<file path="config.mk">
export PLATFORM = asap7
export DESIGN_NAME = serial_subtractor
export DESIGN_NICKNAME = d
export VERILOG_FILES = /design/src/rtl/sub_pkg.sv /design/src/rtl/full_subtractor.sv /design/src/rtl/serial_subtractor.sv
export SDC_FILE = /design/constraint.sdc
export NUM_CORES = 1
export LEC_CHECK = 0
export BUFFER_PORTS_ARGS = -buffer_cell BUFx2_ASAP7_75t_R
export CORE_ASPECT_RATIO = 1.2
export CORE_MARGIN = 2.5
export CORE_UTILIZATION = 55
export CORNER = WC
export CTS_BUF_LIST = BUFx16f_ASAP7_75t_R
export CTS_CLUSTER_DIAMETER = 15
export DETAILED_ROUTE_END_ITERATION = 7
export PLACE_DENSITY_LB_ADDON = 0.25
export SYNTH_ARGS = -nofsm -noshare
export SYNTH_HDL_FRONTEND = slang
export SYNTH_SLANG_ARGS = --single-unit
</file>
<file path="constraint.sdc">
# times in ps, capacitances in fF
create_clock -name clk -period 430 [get_ports clk]
set_input_delay 21.5 -clock clk [delete_from_list [all_inputs] [get_ports clk]]
set_output_delay 21.5 -clock clk [all_outputs]
set_load 0.5 [all_outputs]
</file>
<file path="src/rtl/sub_pkg.sv">
// Shared types and sizing helpers for the bit-serial subtractor.
package sub_pkg;

  typedef enum logic [1:0] {
    IDLE = 2'd0,
    RUN  = 2'd1,
    DONE = 2'd2
  } state_t;

  localparam int unsigned DEF_WIDTH = 8;

  // Bit counter width: one spare bit so the count never wraps mid-operation.
  function automatic int unsigned cnt_width(input int unsigned w);
    return 32'($clog2(w)) + 32'd1;
  endfunction

endpackage

</file>
<file path="src/rtl/full_subtractor.sv">
// One-bit full subtractor cell: d = a - b - bin, with borrow out.
module full_subtractor (
  input  logic a,
  input  logic b,
  input  logic bin,
  output logic d,
  output logic bout
);

  assign d    = a ^ b ^ bin;
  assign bout = (~a & b) | (~a & bin) | (b & bin);

endmodule

</file>
<file path="src/rtl/serial_subtractor.sv">
// Bit-serial unsigned subtractor: a - b over WIDTH cycles, LSB first.
module serial_subtractor
  import sub_pkg::*;
#(
  parameter int unsigned WIDTH = DEF_WIDTH
) (
  input  logic             clk,
  input  logic             rst,
  input  logic             start,
  input  logic [WIDTH-1:0] a,
  input  logic [WIDTH-1:0] b,
  output logic             busy,
  output logic             diff_bit,
  output logic             diff_valid,
  output logic             done,
  output logic [WIDTH-1:0] diff,
  output logic             borrow
);

  localparam int unsigned CW = cnt_width(WIDTH);

  state_t           state;
  state_t           state_d;
  logic [WIDTH-1:0] a_sh;
  logic [WIDTH-1:0] b_sh;
  logic [WIDTH-2:0] diff_sh;
  logic [WIDTH-1:0] diff_next;
  logic [CW-1:0]    cnt;
  logic             bin;
  logic             cell_d;
  logic             cell_bout;
  logic             last_bit;

  full_subtractor u_cell (
    .a    (a_sh[0]),
    .b    (b_sh[0]),
    .bin  (bin),
    .d    (cell_d),
    .bout (cell_bout)
  );

  // Lower WIDTH-1 result bits live in diff_sh; the current cell bit completes the word.
  assign diff_next = {cell_d, diff_sh};
  assign last_bit  = (cnt == CW'(WIDTH - 1));

  // State register
  always_ff @(posedge clk or posedge rst) begin
    if (rst) state <= IDLE;
    else     state <= state_d;
  end

  // Next-state decode and the combinational serial output
  always_comb begin
    state_d    = state;
    diff_valid = 1'b0;
    diff_bit   = 1'b0;
    case (state)
      IDLE: if (start) state_d = RUN;
      RUN: begin
        diff_valid = 1'b1;
        diff_bit   = cell_d;
        if (last_bit) state_d = DONE;
      end
      DONE:    state_d = IDLE;
      default: state_d = IDLE;
    endcase
  end

  // Operand shifters, borrow chain, counter and registered results
  always_ff @(posedge clk or posedge rst) begin
    if (rst) begin
      a_sh    <= '0;
      b_sh    <= '0;
      diff_sh <= '0;
      cnt     <= '0;
      bin     <= 1'b0;
      diff    <= '0;
      borrow  <= 1'b0;
      busy    <= 1'b0;
      done    <= 1'b0;
    end else begin
      busy <= (state_d != IDLE);
      done <= (state_d == DONE);
      case (state)
        IDLE: begin
          if (start) begin
            a_sh <= a;
            b_sh <= b;
            bin  <= 1'b0;
            cnt  <= '0;
          end
        end
        RUN: begin
          a_sh    <= a_sh >> 1;
          b_sh    <= b_sh >> 1;
          diff_sh <= diff_next[WIDTH-1:1];
          bin     <= cell_bout;
          cnt     <= cnt + CW'(1);
          if (last_bit) begin
            diff   <= diff_next;
            borrow <= cell_bout;
          end
        end
        default: ;
      endcase
    end
  end

endmodule

</file>
* Word level (Yosys, flattened, before mapping)
Index checks and enable logic that the tools add are counted.
** Operators by class
- Add/sub/neg operators :: 1
- Multipliers :: 0
- Divide/modulo/power cells :: 0
- Order comparisons :: 0
- Equality and inequality tests :: 4
- Shifts and indexed selects :: 0
- Muxes and demuxes :: 13
- Bitwise logic cells :: 8
- Reductions and logical operators :: 5
** Operators with widths (number)
- 8-bit case mux with 2 select lines :: 2
- 8-bit two-way mux :: 2
- 4-bit case mux with 2 select lines :: 1
- 4-bit by 1-bit adder with 4-bit output, second input constant :: 1
- 4-bit by 3-bit equality test with 1-bit output, second input constant :: 1
- 2-bit two-way mux :: 2
- 4-bit two-way mux :: 1
- 2-bit case mux with 2 select lines :: 1
- 2-bit AND reduction :: 2
- 2-bit nonzero test :: 2
- 1-bit bitwise AND :: 3
- 1-bit two-way mux :: 3
- 2-bit by 1-bit equality test with 1-bit output, second input constant :: 1
- 2-bit equality test, second input constant :: 1
- 2-bit zero test :: 1
- 2-bit != test, second input constant :: 1
- 1-bit OR :: 2
- 1-bit case mux with 2 select lines :: 1
- 1-bit bitwise XOR :: 2
- 1-bit inverter :: 1
** Storage, ports and cells
- Bits in registers :: 41
- Latch bits :: 0
- RAM bits :: 0
- Memory bits (read-only) :: 0
- Input port bits :: 19
- Output and inout bits :: 13
- Memories :: 0

* Logic depth before layout (Yosys ltp)
Gate-level depths: netlist of the first run.
- Word-level depth :: 5
- Mapped depth :: 7
- Mapped depth without buffers :: 5

* By module
Synthesis of the first run repeated with hierarchy kept, for this count alone.
** Second synthesis, totals
- Cells, all modules :: 191
- Area total of the unflattened synthesis :: 28.810 um^2
** Modules (own cells, without submodules)
- serial_subtractor :: times used 1, cells each 188, area an instance 28.460 um^2
- full_subtractor :: times used 1, cells each 3, area an instance 0.350 um^2

* Worst setup path after synthesis of the first run
No wires, ideal clock.
- Path kind :: reg2reg
- Start :: register cnt[0]
- End :: register borrow
- Arrival time :: 359.2 ps
- Path slack :: 36.8 ps
- Stages on the path, launching flop included :: 6
- Path buffers :: 1
- Clock period less this slack :: 393.2 ps
- Path through :: DFFASRHQNx1 > OR3x1 > OR3x1 > INVx2 > BUFx3 > OA21x2
** On the way
- Cells in the longest elaborated chain, start to end :: 2
** RTL lines
- start: declaration :: RTL line serial_subtractor.sv:28 : logic [CW-1:0] cnt;
- start signal: assignment :: RTL line serial_subtractor.sv:98 : cnt <= cnt + CW'(1);
- 4-bit by 3-bit equality test with 1-bit output :: RTL line serial_subtractor.sv:44 : assign last_bit = (cnt == CW'(WIDTH - 1));
- 2-bit AND reduction (no line)
- end signal: assignment :: RTL line serial_subtractor.sv:101 : borrow <= cell_bout;
- end: declaration :: RTL line serial_subtractor.sv:17 : output logic borrow
No other way between the ends.
A chain may end at the register's enable or synchronous reset.

* Final worst setup path of the first run
- Start :: register state[0]
- End :: output port diff_valid
** On the way
- Cells in the longest elaborated chain, start to end :: 2
** RTL lines
- start: declaration :: RTL line serial_subtractor.sv:22 : state_t state;
- start signal: assignment :: RTL line serial_subtractor.sv:49 : else state <= state_d;
- 2-bit by 1-bit equality test with 1-bit output :: RTL line serial_subtractor.sv:57 : case (state)
- 1-bit two-way mux :: RTL line serial_subtractor.sv:57
- end: declaration :: RTL line serial_subtractor.sv:14 : output logic diff_valid,
No other way between the ends.

==> results.md, run 1 <==
- YS warnings: 1
- Most frequent cells after synthesis: DFFASRHQNx1, INVx1, AOI21x1
- Grt ovf: 0
- Mean Syn Cell Area: around 0.15 µm²
- Detailed-route wire length per cell: between 1.5 and 2 µm
- Crit-path max FO: 18
- Cell Count, Final, Fillers Out: 321
- GP Congestion: approximately 0.50
- Layout Nets: 284
- Vias in the first global route: 1805
- Setup Fix Bufs, Post-CTS: 0
- Post-DP HPWL: 378 µm
- Die W: about 12 µm
- Largest net degree at the start of global routing: between 40 and 50
- Worst skew pair latency: 55 ps
- CTS Buffer Depth: 2
- CTS root buffer: BUFx16f
- Diodes inserted: 0
- LEAKAGE: ~310 nW
- Period Utilization, post-route: 0.906
- Port-buffer cells: 31
- Top cell type's share of synthesized area: 0.539
- Post-route setup TNS: 0 ps
- Die ar.: ~150 µm²
- Critical Path End Type: primary output
- Total GRT Usage: 0.0438
- Post-CTS Resized: 0
- Syn-to-layout area delta: 25.6%
- First-pass GRT wire length: roughly 860 µm
- Via total after detailed routing: around 1900
- First DRT Iteration DRCs: 61
- CP arrival: 368 ps
- Share of post-route cells with drive strength above 1: 0.306
- Clock power frac: 0.205
- Comb pwr share: 0.427
- WHS: 25.3 ps
- Vias per cell: just under 6
- Fin area: approximately 35 µm²
- CP Launch Type: flop
- Primary FF master, synth: DFFASRHQNx1
- CTS Sinks: 40
- Yosys reg bits: 40
- Clock skew: 2.91 ps
- Minimum clock period: 389 ps
- Drt total wl: about 520 µm
- Post-Route Utilization: 0.722
- Pint: roughly 0.32 mW
- # IOs: 32
- Final hold vios: 0
- Required time of the critical path: between 400 and 500 ps
- Post-Syn Area: 28.2 µm²
- P per Cell Area: roughly 14000 nW/µm²
- Hold_buf cts: 0
- WS Path Type: reg -> out
- Drt first pass iters: 3
- Initial core utilization: 0.575
- Switch Pwr: approximately 0.16 mW
- Slew Viols, Final: 0
- Die height: approximately 13 µm
- DRC: 0
- Most common cell in the synthesized netlist: DFFASRHQNx1
- H-tree levels: 2
- CTS Buf Count: 5
- Total power: between 0.4 and 0.5 mW
- Worst slack at placement: between 40 and 50 ps
- Core box area: between 40 and 50 µm²
- Final setup vio count: 0
- Yosys top cell by area: DFFASRHQNx1
- Sequential share of power: 0.368
- MaxCap Viol Count: 0
- FMAX: between 2000 and 3000 MHz
- CTS tree: done
- Placed Instance Area: about 34 µm²
- Post-DRT Antenna Nets: 0
- FP Rows: 28
- Placed Cells: between 300 and 400
- Area contributors post-synth: DFFASRHQNx1, AOI21x1, OA211x2
- Status: completed
- Synthesized netlist cell count: roughly 190
- Post-synth cell types: 24
- Peak VDD IR: 3120 µV
- Worst Max-Slew Pin Slew: between 200 and 300 ps
- Final WS setup: 40.6 ps
- Sequential element share of the synthesized area: 0.539
- Synth async-reset ratio: 1.00
- HP Class: in -> reg
- RSZ-0062 raised after global routing: no
- Worst rel slew slack: 0.158
- Switching Share: 0.335
- Clock transition at path regs: ~15 ps
## cell usage in the layout, fill, tap and decap left out, drive strengths merged
| cell type | n |
|---|---|
| BUF | 45 |
| DFFASRHQN | 40 |
| TIEHI | 40 |
| INV | 39 |
| AOI21 | 20 |
| OR3 | 17 |
| OA211 | 14 |
| OA21 | 13 |
| NAND2 | 11 |
| AND3 | 10 |
| AO21 | 4 |
| OAI21 | 3 |
| NOR2 | 3 |
| AO32 | 1 |
| OR2 | 1 |
| OAI22 | 1 |
| AO221 | 1 |
| AND2 | 1 |
| FA | 1 |
## registers in the layout, indices dropped and copies added (netlist names)
name and count:
diff 8, diff_sh 7, done 1, borrow 1, bin 1, cnt 4, b_sh 8, a_sh 8
state 1, busy 1
## per-layer routing
metal	up-vias	GRT usage	wire length, µm
M1	729	-	-
M2	1058	0.0866	177
M3	103	0.0862	256
M4	26	0.0171	47
M5	0	0.0250	36
M6	0	0	0
M7	-	0	0
## power by group through the flow
stage,Sequential [mW],Clock [mW],Combinational [mW]
after floorplan,0.178,0,0.175
after global placement,0.179,0,0.206
after detailed placement,0.180,0,0.209
after CTS,0.179,0.101,0.210
after global routing,0.182,0.104,0.221
final,0.179,0.0999,0.208
## area by class of cell
| cell class | count | area, µm² |
|---|---|---|
| flip-flops and latches | 40 | 15.2 |
| fillers | 288 | 13.6 |
| multi-input cells | 101 | 10.4 |
| repair buffers | 40 | 2.92 |
| tie cells | 40 | 1.75 |
| inverters | 36 | 1.71 |
| well taps | 56 | 1.63 |
| clock buffers | 5 | 1.60 |
| clock inverters | 3 | 0.219 |
## critical path, stage by stage, from the launching register on
cell         delay [ps]
DFFASRHQNx1         121
INVx5                35
NAND2x1              22
INVx1                17
BUFx2                63
BUFx2                48
## worst paths after layout
path	start	endpoint	slack [ps]	depth (start not counted)
worst max-delay path	state[0]	diff_valid	41	5
worst min-delay path	b[5]	b_sh[5]	25	4
worst max register to register	done	b_sh[4]	47	5
worst min register to register	b_sh[4]	b_sh[4]	84	1
max in group asynchronous	rst	done	339	2
min in group asynchronous	rst	diff[7]	38	2
## cells by family (layout without fill, tap and decap cells)
family / Yosys count / count (layout) / synth area share
AOI/OAI and AO/OA: 57 / 57 / 0.227
adders and majority gates: 1 / 1 / 0.00725
buffers and inverters: 46 / 84 / 0.0917
DFF: 40 / 40 / 0.539
other: 1 / 40 / 0.00155
and+or+nand+nor: 43 / 43 / 0.134
No activity file was read; power rests on OpenSTA's default activity.
==> inputs of run 2 (changes only) <==
--- a/config.mk
+++ b/config.mk
@@ -9,3 +9,3 @@
 export CORE_ASPECT_RATIO = 1.2
-export CORE_MARGIN = 2.5
+export CORE_MARGIN = 1.5
 export CORE_UTILIZATION = 55
==> constraint.sdc (replaced) <==
# times in ps, capacitances in fF
create_clock -name clk -period 430 [get_ports clk]
set_input_delay 86 -clock clk [delete_from_list [all_inputs] [get_ports clk]]
set_output_delay 86 -clock clk [all_outputs]
set_load 0.5 [all_outputs]
==> run 2 against run 1 <==
Clock skew shrank 0.15 ps. Hold slack improved by 58 ps. Critical path depth is the same. Wire length down 4.6%. Via count up 1.7%. Clock power decreased by 2.3%. Fmax decreased by 6.6%. Cell area is 1.7% higher. Count of clock-buffer cells in the layout unchanged. Die area decreased by 30%. Non-clock buffer count is 8 higher.
==> results.md, run 2 (synthesis gave the netlist of run 1 again) <==
- CTS Buffer Depth: 2
- Die W: approximately 9.5 µm
- First DRT Iteration DRCs: 31
- GP Congestion: around 0.50
- Clock transition at path regs: approximately 14 ps
- Die ar.: ~100 µm²
- # IOs: 32
- Largest net degree at the start of global routing: 41
- Syn-to-layout area delta: 27.8%
- FF-to-FF path depth: 5
- Required time of the critical path: around 340 ps
- Period Utilization, post-route: 0.969
- Placed Instance Area: roughly 34 µm²
- Drt total wl: 493 µm
- CTS root buffer: BUFx16f
- Post-DRT Antenna Nets: 0
- Biggest regs: a_sh x8, b_sh x8, diff x8
- Worst R2R End: cnt[1]
- Slew Viols, Final: 0
- MaxCap Viol Count: 0
- CP endpoint: diff_valid
- Minimum clock period: around 420 ps
- P per Cell Area: approximately 14000 nW/µm²
- Drt first pass iters: 2
- Initial core utilization: 0.575
- Port-buffer cells: 31
- First-pass GRT wire length: 839 µm
- CTS tree: done
- Diodes inserted: 0
- HP Start: b_sh[4]
- Most frequent cells in the layout: BUFx2, DFFASRHQNx1, TIEHIx1, INVx1, AOI21x1
- Final hold vios: 0
- Hold_buf cts: 0
- WS Path Type: reg -> out
- CTS Sinks: 40
- Reg2reg start: done
- Grt ovf: 0
- WHS: between 80 and 90 ps
- Total GRT Usage: 0.0622
- RSZ-0062 raised after global routing: no
- CTS Buf Count: 5
- H-tree levels: 2
- HP Class: reg -> reg
- FILL cells: 230
- CP arrival: roughly 330 ps
- LEAKAGE: 315 nW
- Worst rel slew slack: 0.187
- Clock skew: approximately 2.8 ps
- DRC: 0
- Layout Nets: 292
- Crit-path max FO: 18
- Worst Max-Slew Pin Slew: approximately 260 ps
- Critical Path End Type: primary output
- Vias in the first global route: roughly 1900
- R2R setup slack: around 32 ps
- Placed Cells: roughly 310
- CP Launch Type: flop
- Cell Count, Final, Fillers Out: approximately 330
- Crit. Startpoint: state[0]
- Die height: between 10 and 15 µm
- Total power: 0.497 mW
- Fin area: between 30 and 40 µm²
- Status: completed
- Share of post-route cells with drive strength above 1: 0.326
- Final setup vio count: 0
- FP Rows: 28
- Core box area: around 50 µm²
- FMAX: ~2400 MHz
- Post-DP HPWL: around 340 µm
- Vias per cell: between 5 and 6
- Most common cell after layout, fill and taps aside: BUFx2
- Worst skew pair latency: 55 ps
- Peak VDD IR: 3320 µV
- Detailed-route wire length per cell: 1.50 µm
- Via total after detailed routing: slightly below 2000
## run 2: per-stage QoR
step                worst slack [ps]  utilization  TNS, ps
floorplan                       36.8            -        0
global placement                48.4        0.685        0
detailed placement              45.6        0.685        0
CTS                           -0.239        0.723   -0.239
global route                   0.242        0.734        0
finish                          13.2        0.734        0
## run 2: timing repair
item / 4_1_cts / 5_1_grt
setup endpoints to repair: 2 / 2
gates resized for setup: 2 / 2
endpoints found under the hold margin: 0 / 0
pin swaps: 2 / 1
setup buffers: 1 / 7
## run 2: power breakdown
part / switching, mW / internal (mW) / leakage (nW)
sequential: 0.0290 / 0.149 / 99.7
clock: 0.0334 / 0.0641 / 37.5
combinational: 0.101 / 0.119 / 178
total: 0.164 / 0.333 / 315
## run 2: cell type report
| class | instances | area, µm² | area share |
|---|---|---|---|
| clock inverters | 3 | 0.175 | 0.00486 |
| multi-input cells | 101 | 10.4 | 0.288 |
| well taps | 56 | 1.63 | 0.0454 |
| flip-flops and latches | 40 | 15.2 | 0.422 |
| inverters | 36 | 1.72 | 0.0478 |
| tie cells | 40 | 1.75 | 0.0486 |
| repair buffers | 48 | 3.56 | 0.0989 |
| clock buffers | 5 | 1.60 | 0.0446 |
## run 2: worst min path at each step
stage              end  slack (ps)  depth (start not counted)
3_3_place_gp   b_sh[5]          83                          1
4_1_cts        b_sh[4]          83                          1
2_1_floorplan  b_sh[1]          80                          1
3_5_place_dp   b_sh[4]          83                          1
5_1_grt        b_sh[5]          87                          1
6_report       b_sh[4]          83                          1
## run 2: worst max-delay path, cell delays in order (launching register included)
cell and delay (ps):
DFFASRHQNx1 114, INVx5 33, NAND2x1 22, INVx1 21, BUFx4f 45, BUFx2 37
## run 2: metal layers
| layer | up-vias | routed length (µm) | GRT usage |
|---|---|---|---|
| M5 | 0 | 25 | 0.0304 |
| M1 | 745 | - | - |
| M2 | 1066 | 159 | 0.124 |
| M4 | 24 | 48 | 0.0216 |
| M3 | 114 | 258 | 0.128 |
| M7 | - | 0 | 0 |
| M6 | 0 | 0 | 0 |
==> inputs of run 3 (changes only) <==
Clock period 430 ps to 450 ps, I/O delays scaled along.
==> run 3 against run 2 <==
Register-to-register slack better by 17 ps. Critical endpoint is now diff_bit. Hold slack gained 0.22 ps. Non-clock buffer count down 7. Total power decreased by 5.9%. Worst setup slack lost 5.7 ps. Cell area down 1.5%. Core utilization fell by 1.1 points.
==> results.md, run 3 (synthesis gave the netlist of run 1 again) <==
- First-pass GRT wire length: roughly 810 µm
- Syn-to-layout area delta: 25.8%
- Worst path top cell family by delay: flip-flops
- Die W: around 9.5 µm
- Clock transition at path regs: 14 ps
- Hold path endpoint: b_sh[4]
- # IOs: 32
- CP Launch Type: flop
- Final setup vio count: 0
- Peak VDD IR: 3700 µV
- Worst Max-Slew Pin Slew: roughly 260 ps
- WHS Path Cells: 1
- Diodes inserted: 0
- First DRT Iteration DRCs: 42
- Worst rel slew slack: 0.191
- Drt total wl: around 470 µm
- Required time of the critical path: 360 ps
- Status: completed
- WS Path Type: reg -> out
- FMAX: 2260 MHz
- CTS Buffer Depth: 2
- CTS root buffer: BUFx16f
- Detailed-route wire length per cell: approximately 1.4 µm
- Initial core utilization: 0.575
- Crit. Startpoint: bin
- Worst R2R End: diff[4]
- HP Start: b_sh[4]
- Core box area: 49.0 µm²
- Most common cell after layout, fill and taps aside: BUFx2
- Post-DRT Antenna Nets: 0
- Final WS setup: 7.48 ps
- Period Utilization, post-route: 0.983
- FF-to-FF path depth: 4
- Share of post-route cells with drive strength above 1: 0.312
- FILL cells: 249
- Die ar.: between 100 and 150 µm²
- Total GRT Usage: 0.0594
- Drt first pass iters: 2
- Die height: roughly 11 µm
- Bufs and invs on worst path: 2
- Vias in the first global route: 1791
- HP Class: reg -> reg
- CP arrival: between 300 and 400 ps
- P per Cell Area: around 13000 nW/µm²
- Post-Route Utilization: 0.723
- H-tree levels: 2
- Crit-path max FO: 2
- Final hold vios: 0
- Via total after detailed routing: between 1500 and 2000
- Clock skew: roughly 2.6 ps
- GP Congestion: approximately 0.5
- Comb pwr share: 0.436
- Port-buffer cells: 31
- Minimum clock period: between 400 and 500 ps
- Clock power frac: 0.198
- Post-DP HPWL: 333 µm
- Worst slack at placement: slightly above 50 ps
- MaxCap Viol Count: 0
- Vias per cell: roughly 6
- Max stage delay cell, worst path: DFFASRHQNx1
- Critical Path End Type: primary output
- Hold_buf cts: 0
- Biggest regs: a_sh x8, b_sh x8, diff x8
- Grt ovf: 0
- Slowest stage delay, CP: approximately 100 ps
- Switching Share: 0.331
- CTS Buf Count: 5
- Layout Nets: about 290
- CTS tree: done
- DRC: 0
- Worst skew pair latency: ~55 ps
- Pint: 0.313 mW
- Largest net degree at the start of global routing: 41
- LEAKAGE: 306 nW
- Most frequent cells in the layout: BUFx2, DFFASRHQNx1, TIEHIx1, INVx1, AOI21x1
- Total power: 0.468 mW
- Slew Viols, Final: 0
- Sequential share of power: 0.366
- Reg2reg start: state[0]
- R2R setup slack: approximately 50 ps
- Switch Pwr: roughly 0.16 mW
- CTS Sinks: 40
- Cell Chain, Critical Path: INVx1, FAx1, AND3x1, BUFx2
- FP Rows: 28
[run 3: changes by cell type in the layout (fill, tap and decap cells not counted)]
cell | previous run | this run
BUFx4f | 1 | 0
INVx2 | 4 | 5
BUFx2 | 46 | 41
BUFx3 | 1 | 0
INVx1 | 32 | 31
[run 3: layout make-up]
type	count	area (µm²)	area share
tap	56	1.63	0.0461
sequential	40	15.2	0.428
inverter	36	1.74	0.0490
clock inverter	3	0.175	0.00494
tie	40	1.75	0.0494
clock buffer	5	1.60	0.0453
multi-input combinational	101	10.4	0.293
timing repair buffer	41	2.99	0.0844
[run 3: how the worst max path moves through the flow]
| stage | slack, ps | endpoint | depth (start not counted) |
|---|---|---|---|
| after global placement | 55 | cnt[3] | 4 |
| after detailed placement | 51 | cnt[3] | 4 |
| after global routing | -3 | diff_bit | 4 |
| final | 7 | diff_bit | 4 |
| after floorplan | 57 | borrow | 5 |
| after CTS | 0.5 | diff_bit | 4 |
[run 3: power groups by stage]
stage | Sequential [mW] | Clock, mW | Combinational (mW)
final | 0.171 | 0.0928 | 0.204
after global placement | 0.172 | 0 | 0.193
after floorplan | 0.170 | 0 | 0.167
after CTS | 0.171 | 0.0939 | 0.200
after detailed placement | 0.172 | 0 | 0.196
after global routing | 0.174 | 0.0968 | 0.217
[run 3: what timing repair did]
item                       in CTS  in global routing
setup buffers                   1                  2
pin swaps                       1                  1
setup endpoints to repair       2                  1
gates resized for setup         1                  1
[run 3: stage by stage]
stage	TNS, ps	std cells	hold WS [ps]	cell area, µm²
after floorplan	0	227	79.9	29.9
after global placement	0	311	82.5	33.4
after detailed placement	0	311	83.2	33.4
after CTS	0	320	83.2	35.3
after global routing	-3.22	322	86.7	35.4
final	0	322	83.5	35.4
[run 3: layer usage]
layer / up-vias / track usage / wire (µm)
M7: - / 0 / 0
M6: 0 / 0 / 0
M5: 0 / 0.0233 / 20
M4: 25 / 0.0264 / 43
M3: 103 / 0.118 / 245
M2: 1058 / 0.124 / 155
M1: 731 / - / -
